## src/rtl/result_packer.sv

```systemverilog
// result_packer: packs a stream of 2-bit result samples (with a per-sample
// status flag) into words of SAMPLES slots. Sample 0 lands in the LSBs.
// A word closes when it is full or on flush, then holds until downstream
// takes it. Optional build macro: PACKER_PARITY_EN adds out_parity, the XOR
// of all out_data bits, captured together with the word.
module result_packer #(
    parameter  int SAMPLES = 4,
    localparam int CW      = $clog2(SAMPLES + 1)
) (
    input  logic                 clk,
    input  logic                 rst_n,
    input  logic                 in_valid,
    output logic                 in_ready,
    input  logic [1:0]           in_data,
    input  logic                 in_flag,
    input  logic                 flush,
    output logic                 out_valid,
    input  logic                 out_ready,
    output logic [2*SAMPLES-1:0] out_data,
    output logic [CW-1:0]        out_count,
`ifdef PACKER_PARITY_EN
    output logic                 out_parity,
`endif
    output logic                 out_flag
);

    typedef enum logic {
        FILL = 1'b0,
        HOLD = 1'b1
    } state_t;

    localparam logic [CW-1:0] LAST_IDX = CW'(SAMPLES - 1);

    state_t               state_q, state_d;
    logic [CW-1:0]        idx_q, idx_d;
    logic [2*SAMPLES-1:0] data_q, data_d;
    logic                 flag_q, flag_d;
    logic [CW-1:0]        count_q, count_d;
`ifdef PACKER_PARITY_EN
    logic                 parity_q, parity_d;
`endif

    // One-hot decode of the slot the next accepted sample is written into.
    logic [SAMPLES-1:0] slot_hit;
    logic [2*SAMPLES-1:0] slot_data;

    genvar gi;
    generate
        for (gi = 0; gi < SAMPLES; gi++) begin : g_slot
            assign slot_hit[gi] = (idx_q == CW'(gi));
            assign slot_data[2*gi +: 2] = slot_hit[gi] ? in_data : data_q[2*gi +: 2];
        end
    endgenerate

    logic accept;
    assign accept = (state_q == FILL) && in_valid;

    // Next-state and datapath: fill slots, close the word when full or flushed,
    // release and clear everything once the held word is taken.
    always_comb begin
        state_d  = state_q;
        idx_d    = idx_q;
        data_d   = data_q;
        flag_d   = flag_q;
        count_d  = count_q;
`ifdef PACKER_PARITY_EN
        parity_d = parity_q;
`endif
        case (state_q)
            FILL: begin
                if (accept) begin
                    data_d = slot_data;
                    flag_d = flag_q | in_flag;
                    idx_d  = idx_q + CW'(1);
                    if ((idx_q == LAST_IDX) || flush) begin
                        state_d = HOLD;
                        count_d = idx_q + CW'(1);
                    end
                end else if (flush && (idx_q != '0)) begin
                    // Flush of a partial word; unfilled slots are already 0.
                    state_d = HOLD;
                    count_d = idx_q;
                end
`ifdef PACKER_PARITY_EN
                if (state_d == HOLD) begin
                    parity_d = ^data_d;
                end
`endif
            end
            HOLD: begin
                if (out_ready) begin
                    state_d  = FILL;
                    idx_d    = '0;
                    data_d   = '0;
                    flag_d   = 1'b0;
                    count_d  = '0;
`ifdef PACKER_PARITY_EN
                    parity_d = 1'b0;
`endif
                end
            end
            default: begin
                state_d = FILL;
            end
        endcase
    end

    // State and word registers; reset drops any partial or held word.
    always_ff @(posedge clk or negedge rst_n) begin
        if (!rst_n) begin
            state_q  <= FILL;
            idx_q    <= '0;
            data_q   <= '0;
            flag_q   <= 1'b0;
            count_q  <= '0;
`ifdef PACKER_PARITY_EN
            parity_q <= 1'b0;
`endif
        end else begin
            state_q  <= state_d;
            idx_q    <= idx_d;
            data_q   <= data_d;
            flag_q   <= flag_d;
            count_q  <= count_d;
`ifdef PACKER_PARITY_EN
            parity_q <= parity_d;
`endif
        end
    end

    assign in_ready   = (state_q == FILL);
    assign out_valid  = (state_q == HOLD);
    assign out_data   = data_q;
    assign out_count  = count_q;
    assign out_flag   = flag_q;
`ifdef PACKER_PARITY_EN
    assign out_parity = parity_q;
`endif

endmodule

```

## config.mk

```make
export PLATFORM = ihp-sg13g2
export DESIGN_NAME = result_packer
export DESIGN_NICKNAME = d
export VERILOG_FILES = /design/src/rtl/result_packer.sv
export SDC_FILE = /design/constraint.sdc
export NUM_CORES = 1
export LEC_CHECK = 0
export BUFFER_PORTS_ARGS = -buffer_cell sg13g2_buf_2
export CORE_AREA = 18 18 81 84
export CTS_CLUSTER_SIZE = 5
export DETAILED_ROUTE_END_ITERATION = 7
export DIE_AREA = 0 0 99 102
export GPL_TIMING_DRIVEN = 0
export MAX_ROUTING_LAYER = Metal4
export PLACE_DENSITY_LB_ADDON = 0.2
export SETUP_SLACK_MARGIN = 0.1
export SLEW_MARGIN = 20
export SYNTH_ARGS = -nofsm -noshare
export SYNTH_HDL_FRONTEND = slang
export SYNTH_SLANG_ARGS = --single-unit
```

## constraint.sdc

```tcl
create_clock -name clk -period 1.1 [get_ports clk]
set_input_delay 0.055 -clock clk [delete_from_list [all_inputs] [get_ports clk]]
set_output_delay 0.055 -clock clk [all_outputs]
set_load 0.02 [all_outputs]
```

# Yosys cells after proc, flatten, opt, wreduce, memory -nomap -nowiden
# Index checks and enable logic that the tools add are counted.
# totals
ff_bits	16
wordCells	55
input_bits	8
out_inout_bits	14
# op_classes
eq_ne	11
n_reduce_logical	11
mux	22
n_bitwise	2
addsub	1
# ops
op	n
$mux 8	2
$pmux 8 s2	1
$mux 3	5
$reduce_and 3->1	5
$pmux 3 s2	2
$ne 2x1->1 const B	5
$mux 2	4
$eq 3x2->1 const B	2
$mux 1	6
$pmux 1 s2	2
$add 3x1->3 const B	1
$eq 3x1->1 const B	1
$logic_not 3->1	1
$ne 3x1->1 const B	1
$ne 3x2->1 const B	1
$reduce_bool 3->1	1
$logic_and 1x1->1	2
$ne 2x2->1 const B	1
$reduce_and 2->1	1
$logic_or 1x1->1	1
$not 1->1	1
$or 1x1->1	1

# Depth between registers and ports, before layout
# Gate-level depths: netlist of the first run.
# depth
depth_word	5
mapped_depth	5
mapped_depth_nobuf	4

# Worst setup path after synthesis of the first run
# OpenSTA, ideal clock, no wires.
# synth_path
path_kind	register to register
from	register state_q, in the netlist out_valid
to	register data_q[2], in the netlist out_data[2]
path_stages_with_launch	5
setup_time_ns	0.128
period_less_slack_ns	0.894
slack_ns	0.206
arrival_ns	0.766
n_path_buf	0
required_ns	0.972
cell_sequence	dfrbpq_1 inv_8 nand4_1 mux2_1 o21ai_1
# synth_via
elab_chain_len	4
elab_cells_between_ends	7
cone_classes	eq/ne: 3; mux: 1; bitwise: 1; reduce/logical: 2
# synth_rtl
item	line	rtl
start, declared	34	state_t state_q, state_d;
start signal, assigned	120	state_q <= state_d;
$not 1->1 (*)	n/a	
named net in_ready	13	output logic in_ready,
$logic_and 1x1->1	56	assign accept = (state_q == FILL) && in_valid;
$ne 2x1->1 (no line)	n/a	
$reduce_and 3->1 (no line)	n/a	
end signal, assigned	122	data_q <= data_d;
end, declared	36	logic [2*SAMPLES-1:0] data_q, data_d;
# Mark *: on every way through the listed nets, which the timed path passes. The rest lies on a longest branch.
# A chain may end at the register's enable or synchronous reset.

# Worst setup path after layout of the first run
# layout_path
from	register idx_q[0]
to	register data_q[7], in the netlist out_data[7]
# layout_via
elab_chain_len	3
# layout_rtl
item	line	rtl
start, declared	35	logic [CW-1:0] idx_q, idx_d;
start signal, assigned	121	idx_q <= idx_d;
$eq 3x2->1	50	assign slot_hit[gi] = (idx_q == CW'(gi));
$ne 2x1->1 (no line)	n/a	
$reduce_and 3->1 (no line)	n/a	
# Every way passes these cells.

==> results of run 1 <==
## report_power, final
| group | internal (mW) | switching (mW) |
|---|---|---|
| clock network | 0.0898 | 0.126 |
| logic | 0.527 | 0.484 |
| registers | 1.16 | 0.144 |
## per-stage QoR
step           cell area, um^2  TNS (ps)  worst slack, ps  utilization [%]  std cells
6_report                  1910         0              143             47.7        120
3_5_place_dp              1770      -103            -26.2             44.0        111
4_1_cts                   1860         0              102             46.3        117
5_1_grt                   1910         0             59.4             47.7        120
2_1_floorplan             1550         0              206                -         86
3_3_place_gp              1730         0              161             43.1        106
## kinds of logic (layout without fill, tap and decap cells)
kind of cell | Yosys count | after routing
xor+xnor | 3 | 3
simple gates | 31 | 31
compound gates | 17 | 17
buf+inv | 11 | 45
flops | 16 | 16
mux | 8 | 8
## flip-flops by register name, summed over array words and instances (netlist names)
register	cells
out_count	3
out_data	8
out_flag	1
idx_q	3
out_valid	1
## critical path: stages, from the launching register on
cell      delay, ps
dfrbpq_2        200
buf_8            70
buf_16           70
nand3_1         120
nor2_2          100
mux2_1          170
a21o_1          110
## cells in the final DEF (no fill, tap or decap), types with 2 or more instances in the layout
cell and instances:
o21ai_1 5, buf_2 26, nand2b_1 2, nor2_2 3, nor2_1 4, nand2_1 5, mux2_1 8, dfrbpq_2 4
inv_1 7, xnor2_1 2, nand3b_1 4, and2_1 7, a21o_1 8, dfrbpq_1 12, buf_1 9, a221oi_1 3
## layout make-up
type                    count  area share, %
flip-flops and latches     16           41.4
clock buffers               5           2.37
multi-input cells          59           36.3
inverters                   8           2.94
repair buffers             29           15.0
plain buffers               3           1.99
## worst min path at each step
stage,cells after the start,end,slack [ps],start
floorplan,0,idx_q[0],150,rst_n
global placement,3,out_flag,270,in_flag
finish,3,out_flag,80,in_flag
detailed placement,2,out_data[0],280,in_data[0]
global route,2,out_data[0],70,in_data[0]
CTS,3,out_flag,80,in_flag
## routing by layer
layer	up-vias	wire, um	global-route usage (%)
Metal5	-	0	-
Metal4	0	4	0
Metal3	2	1250	7.06
Metal1	375	-	-
Metal2	287	1560	11.0
## what timing repair did
| item | 4_1_cts | 5_1_grt |
|---|---|---|
| hold endpoints to repair | 0 | 0 |
| pin swaps | 4 | 2 |
| hold buffers | 0 | 0 |
| endpoints found under the setup margin | 6 | 9 |
| setup buffers | 1 | 3 |
| resized for setup | 7 | 6 |
| cloned | 0 | 0 |
==> summary.txt, run 1 <==
Status
  • Status: completed

Setup path
  • CP Max Fanout: 7
  • Critical R2R Capture: out_data[7]
  • Origin of the critical flop-to-flop path: idx_q[0]
  • Register-to-Register Setup Slack: about 140 ps
  • Crit path DAT: approximately 1000 ps
  • CP Capture Type: register
  • Critical path launch point type: register
  • Crit path from: idx_q[0]
  • Worst Setup EP: out_data[7]
  • Setup CP Type: reg2reg
  • Required @ worst endpoint: 1170 ps
  • Cell depth of the worst flop-to-flop path: 6

GRT
  • Initial antenna violation count: 0
  • Global Route Usage Sum: under 10%
  • First-pass GRT wire length: between 4000 and 5000 um
  • GRT overflow: 0
  • Number of global-route vias before repair: 743
  • Largest net degree at the start of global routing: 9

Floorplanning
  • Initial Util: ~39%
  • Core Area: ~4000 um^2
  • Die X: between 90 and 100 um
  • Die ar.: 10100 um^2
  • Die H: slightly above 100 um
  • Core Rows: 17
  • Tap cells: 0
  • IO Pins: 22

STA
  • Final period util: 87.0%
  • Hold slack final: 84.3 ps
  • Final Hold Fails: 0
  • Least-Margin Pin Slew: about 240 ps
  • RSZ-0062 raised after global routing: true
  • Pins over their slew limit: 0
  • Max-fanout violation count: 0
  • FMAX: 1050 MHz
  • Clk_skew: around 5.8 ps
  • Tmin final: 957 ps
  • Slew margin rel.: 90.3%
  • Final setup vio count: 0

Placed design
  • Post-DP HPWL: roughly 2200 um
  • Port bufs: 20
  • Final Wtd Congestion: between 0.5 and 0.6

Clock tree
  • CTS H-tree lvls: 2
  • Clk slew on worst S/H paths: ~50 ps
  • CTS sink cnt: 16
  • TritonCTS clock tree: built
  • Skew-Pair Late Insertion Delay: 190 ps
  • Num CTS Buffers: 5
  • Clock Tree Buf Depth: 2
  • Root Buffer: buf_2

Final layout
  • Fill count: between 200 and 250
  • Layout Area Growth over Synthesis: 23.6%
  • # diodes: 0
  • Share of layout cells above drive strength 1: 31.7%
  • Reg area: approximately 790 um^2
  • Fin nets: 130
  • Multi-input combinational cell area: around 690 um^2

Logic synthesis
  • Post-Synthesis Cells: 86
  • Synth unique cells: 23
  • Yosys reg bits: 16
  • Most common library cells after synthesis: 16 x dfrbpq_1, 8 x a21o_1, 8 x mux2_1
  • Main area contributors after synthesis: dfrbpq_1 51%, mux2_1 9.4%, a21o_1 6.6%
  • Compound-Gate Fraction of Synth Area: 12.9%
  • Mux cell area share after synthesis: a little under a tenth
  • Yosys synthesis warning count: 1
  • Most common cell in the netlist: dfrbpq_1
  • Share of the yosys chip area belonging to registers: between 50 and 60%
  • XOR/XNOR Fraction of Synth Area: around 2.8%
  • Yosys top cell area share: 50.6%
  • Syn_area_per_cell: ~18 um^2
  • Largest family of logic cells by synthesized area: simple AND/OR/NAND/NOR gates
  • Post-synth top area cell: dfrbpq_1
  • Mapped Area: 1550 um^2
  • Simple-gate portion of the synthesized area: about 18%
  • Ys flop type: dfrbpq_1
  • Synthesized net count: 94

Min path
  • Hold WC Path Type: in2reg

Power
  • Leak pwr: ~140 nW
  • Overall power: 2.53 mW
  • Pwr dens: ~1300 nW/um^2
  • VDD IR max: about 0.012 V

Detailed routing
  • Via-per-instance ratio: between 5 and 6
  • Initial DRT Pass Iterations: 4
  • Routed Antenna Nets: 0
  • Final WL: between 2000 and 3000 um
  • WL/cell: approximately 23 um
  • Vias: between 600 and 700
  • Residual DRC: 0
  • Drt initial violations: 36

Run
  • Max-cap violations: 0
Note: power is estimated with default switching activity, not from simulation.
==> inputs of run 2 (changes only) <==
--- a/config.mk
+++ b/config.mk
@@ -6,6 +6,8 @@
 export NUM_CORES = 1
 export LEC_CHECK = 0
 export BUFFER_PORTS_ARGS = -buffer_cell sg13g2_buf_2
+export CELL_PAD_IN_SITES_DETAIL_PLACEMENT = 1
+export CELL_PAD_IN_SITES_GLOBAL_PLACEMENT = 1
 export CORE_AREA = 18 18 81 84
 export CTS_CLUSTER_SIZE = 5
 export DETAILED_ROUTE_END_ITERATION = 7
==> summary.txt, run 2 (same netlist as run 1, synthesis figures left out) <==
STA
  • Max-fanout violation count: 0
  • FMAX: between 1000 and 1500 MHz
  • Clk_skew: 8.88 ps
  • Final period util: 88.2%
  • Tmin final: 970 ps
  • Final setup vio count: 0
  • Final Hold Fails: 0
  • Slew margin rel.: 90.5%
  • RSZ-0062 raised after global routing: true
  • Pins over their slew limit: 0
  • Least-Margin Pin Slew: 237 ps

Clock tree
  • Clock Tree Buf Depth: 2
  • Clk slew on worst S/H paths: ~60 ps
  • Skew-Pair Late Insertion Delay: roughly 190 ps
  • CTS sink cnt: 16
  • Root Buffer: buf_2
  • Hold-fix buffer count after cts: 0
  • Num CTS Buffers: 5
  • CTS H-tree lvls: 2
  • TritonCTS clock tree: built

Detailed routing
  • Via-per-instance ratio: about 6
  • Vias: just over 700
  • Residual DRC: 0
  • Final WL: approximately 3100 um
  • Metal3 WL: ~1400 um
  • WL/cell: ~26 um
  • Metal4 wire length: around 44 um
  • Metal2 WL: 1740 um
  • Routed Antenna Nets: 0
  • Initial DRT Pass Iterations: 4
  • Drt initial violations: 26

Floorplanning
  • Tap cells: 0
  • Die X: a little under 100 um
  • Core Area: between 4000 and 5000 um^2
  • Initial Util: between 30% and 40%
  • Die H: roughly 100 um
  • IO Pins: 22
  • Die ar.: about 10000 um^2
  • Core Rows: 17

Min path
  • Hold WC Path Type: in2reg

Final layout
  • Layout Area Growth over Synthesis: 24.2%
  • Most frequent cells in the layout: 26 x buf_2, 13 x dfrbpq_1, 8 x buf_1, 8 x mux2_1, 8 x a21o_1
  • Fin area: between 1500 and 2000 um^2
  • Most common cell after layout, fill and taps aside: buf_2
  • Fin cells: between 100 and 150
  • Share of layout cells above drive strength 1: about a third
  • Fin nets: 130
  • Max reg flops: 8
  • # diodes: 0

Run
  • Max-cap violations: 0

Setup path
  • CP Max Fanout: 5
  • Required @ worst endpoint: 1180 ps
  • CP Capture Type: register
  • Crit path DAT: 1050 ps
  • Setup CP Type: reg2reg
  • Critical path launch point type: register

Power
  • Leak pwr: ~130 nW
  • Overall power: 2.56 mW
  • VDD IR max: 0.00768 V
  • Pwr dens: around 1300 nW/um^2

GRT
  • Number of global-route vias before repair: between 700 and 800
  • GRT overflow: 0
  • First-pass GRT wire length: roughly 5200 um
  • Largest net degree at the start of global routing: 9
  • Initial antenna violation count: 0
  • Global Route Usage Sum: under 10%

Status
  • Status: completed

Placed design
  • Final Wtd Congestion: 0.581
  • Port bufs: 20
  • Post-DP Area: between 1500 and 2000 um^2
  • Placed cell count: ~110
  • Post-DP HPWL: 2430 um
## run 2: changes by cell type in the layout (fill, tap and decap cells not counted)
| cell | before | now |
|---|---|---|
| buf_4 | 0 | 1 |
| nor2_1 | 4 | 3 |
| nor2_2 | 3 | 4 |
| dfrbpq_1 | 12 | 13 |
| buf_1 | 9 | 8 |
| dfrbpq_2 | 4 | 3 |
## run 2: cell type report
cell class / count / area (um^2)
Sequential cell: 16 / 789
Fill cell: 276 / 2090
Inverter: 8 / 56.2
Buffer: 3 / 38.1
Timing Repair Buffer: 29 / 294
Clock buffer: 5 / 45.4
Multi-Input combinational cell: 59 / 699
## run 2: worst max-delay path: stages (launching register included)
cell	delay (ps)
dfrbpq_1	200
buf_8	80
buf_16	60
nand3_1	130
nor2_2	100
mux2_1	180
a21o_1	100
## run 2: layer usage
| metal | vias up | GRT usage, % | part of all wire [%] |
|---|---|---|---|
| Metal1 | 374 | - | - |
| Metal2 | 330 | 12.7 | 55 |
| Metal3 | 9 | 7.32 | 43 |
| Metal4 | 0 | 0 | 1.4 |
| Metal5 | - | - | 0 |
## run 2: path summary, 6_finish.rpt
check | startpoint | to | slack (ps) | depth (start not counted)
setup / recovery | idx_q[0] | out_data[6] | 130 | 6
hold / removal | in_data[0] | out_data[0] | 90 | 2
setup reg to reg | idx_q[0] | out_data[6] | 130 | 6
hold reg to reg | out_data[2] | out_data[2] | 310 | 2
max in group asynchronous | rst_n | out_data[1] | 780 | 2
min in group asynchronous | rst_n | out_valid | 280 | 2
## run 2: what timing repair did
item	4_1_cts	5_1_grt
pin swaps	4	6
setup buffers	1	3
setup endpoints to repair	9	11
resized for setup	9	4
## run 2: where the power goes
part           switching, mW  total (mW)  internal [mW]
Combinational          0.503        1.03          0.531
Clock                  0.130       0.220         0.0898
Sequential             0.150        1.31           1.16
## run 2: per-stage QoR
step	TNS, ps	setup WS, ps	util [%]	hold slack (ps)
after floorplan	0	206	-	152
after global placement	0	153	43.1	272
after detailed placement	-238	-52.4	44.0	285
after CTS	0	99.4	47.0	80.8
after global routing	0	65.0	47.9	61.8
final	0	130	47.9	86.8
==> inputs of run 3 (changes only) <==
--- a/config.mk
+++ b/config.mk
@@ -14,9 +14,9 @@
 export DIE_AREA = 0 0 99 102
 export GPL_TIMING_DRIVEN = 0
 export MAX_ROUTING_LAYER = Metal4
-export PLACE_DENSITY_LB_ADDON = 0.2
+export PLACE_DENSITY = 0.87
+export RECOVER_POWER = 50
 export SETUP_SLACK_MARGIN = 0.1
-export SLEW_MARGIN = 20
 export SYNTH_ARGS = -nofsm -noshare
 export SYNTH_HDL_FRONTEND = slang
 export SYNTH_SLANG_ARGS = --single-unit
==> summary.txt, run 3 (same netlist as run 1, synthesis figures left out) <==
GRT
  • Global Route Usage Sum: 7.04%
  • First-pass GRT wire length: 5230 um
  • GRT overflow: 0
  • Initial antenna violation count: 0
  • Largest net degree at the start of global routing: 9
  • Number of global-route vias before repair: between 700 and 800

Detailed routing
  • Final WL: 3500 um
  • Residual DRC: 0
  • Via-per-instance ratio: between 6 and 7
  • Vias: ~780
  • Routed Antenna Nets: 0
  • Initial DRT Pass Iterations: 4
  • Drt initial violations: 50
  • WL/cell: approximately 28 um

Floorplanning
  • Initial Util: roughly 39%
  • IO Pins: 22
  • Core Area: about 4000 um^2
  • Die ar.: around 10000 um^2
  • Core Rows: 17
  • Tap cells: 0
  • Die H: ~100 um
  • Die X: just under 100 um

Min path
  • Hold WC Path Type: in2async

Final layout
  • Fill count: about 290
  • Fin util: roughly half
  • # diodes: 0
  • Most common cell after layout, fill and taps aside: buf_1
  • Most frequent cells in the layout: 28 x buf_1, 13 x buf_2, 12 x dfrbpq_1
  • Max reg flops: 8
  • Layout Area Growth over Synthesis: 25.1%
  • Fin area: between 1500 and 2000 um^2
  • Share of layout cells above drive strength 1: between 20% and 30%
  • Fin nets: ~140
  • Fin cells: between 100 and 150

Power
  • Pwr dens: approximately 1300 nW/um^2
  • Internal power: ~1.8 mW
  • Leak pwr: about 130 nW
  • Sequential share of power: about half
  • Gate power share: roughly 41%
  • Clock share of power: 8.8%
  • Switching share of power: 32.1%
  • Overall power: 2.59 mW
  • VDD IR max: roughly 0.0091 V
  • Switch Pwr: ~0.83 mW

Setup path
  • Setup CP Type: reg2reg
  • Crit path from: idx_q[0]
  • Cell depth of the worst flop-to-flop path: 7
  • CP Capture Type: register
  • Origin of the critical flop-to-flop path: idx_q[0]
  • Crit path DAT: 1050 ps
  • Worst Setup EP: out_count[2]
  • Critical R2R Capture: out_count[2]
  • Required @ worst endpoint: ~1200 ps
  • CP Max Fanout: 7
  • Critical path launch point type: register
  • Register-to-Register Setup Slack: ~130 ps

Clock tree
  • Root Buffer: buf_2
  • Hold-fix buffer count after cts: 0
  • CTS sink cnt: 16
  • Skew-Pair Late Insertion Delay: 190 ps
  • TritonCTS clock tree: built
  • Num CTS Buffers: 5
  • Clk slew on worst S/H paths: 50 ps
  • Clock Tree Buf Depth: 2
  • CTS H-tree lvls: 2

STA
  • FMAX: approximately 1000 MHz
  • Slew margin rel.: between 90 and 100%
  • Clk_skew: 8.57 ps
  • Tmin final: between 900 and 1000 ps
  • Hold slack final: a little over 60 ps
  • Setup WS post-layout: between 100 and 150 ps
  • Setup TNS: 0 ps
  • Final period util: approximately nine tenths
  • Pins over their slew limit: 0
  • RSZ-0062 raised after global routing: true
  • Final Hold Fails: 0
  • Max-fanout violation count: 0
  • Final setup vio count: 0
  • Least-Margin Pin Slew: 250 ps

Placed design
  • Port bufs: 20
  • Final Wtd Congestion: around 0.60
  • Post-DP HPWL: 2500 um
  • Post-DP Area: between 1500 and 2000 um^2
  • Placed cell count: 111
  • Worst slack, placed: -82.3 ps

Run
  • Max-cap violations: 0

Status
  • Status: completed
## run 3: cell count changes in the layout (fill, tap and decap cells not counted)
cell      delta
buf_4        -1
dfrbpq_2     +1
buf_2       -13
buf_1       +20
dfrbpq_1     -1
## run 3: how the worst min path moves through the flow
stage                       start          end
after floorplan             rst_n     idx_q[0]
after global placement    in_flag     out_flag
after detailed placement    rst_n  out_data[5]
after CTS                   rst_n  out_data[5]
after global routing        rst_n  out_data[5]
final                       rst_n  out_data[5]
## run 3: repair_timing
action                                  CTS  global route
pin swaps                                 1             7
endpoints found under the setup margin    8            13
setup buffers                             1             9
gates resized for setup                   7             6
## run 3: power by group through the flow
stage               clock network, mW  logic [mW]  registers, mW
global placement                    0       0.875           1.29
CTS                             0.232       0.984           1.30
finish                          0.227        1.05           1.31
floorplan                           0       0.501           1.40
global route                    0.252        1.14           1.33
detailed placement                  0       0.933           1.31
## run 3: cell type report
| cell class | count | area (um^2) | area share (%) |
|---|---|---|---|
| repair buffers | 35 | 307 | 15.8 |
| clock buffers | 5 | 45.4 | 2.34 |
| plain buffers | 3 | 38.1 | 1.97 |
| inverters | 8 | 56.2 | 2.91 |
| flip-flops and latches | 16 | 791 | 40.9 |
| multi-input cells | 59 | 699 | 36.1 |
## run 3: routing by layer
layer	global-route usage [%]	part of all wire (%)	up-vias	wire (um)
Metal1	-	-	388	-
Metal2	13.2	58	373	2010
Metal3	7.77	41	14	1430
Metal4	0	1.7	0	60
Metal5	-	0	-	0
## run 3: worst max-delay path, cell delays in order (launching register included)
cell and delay, ps:
dfrbpq_2 200, buf_8 70, buf_16 70, nand3_1 120, buf_1 110, xor2_1 100
nor2_2 80, a21o_1 110
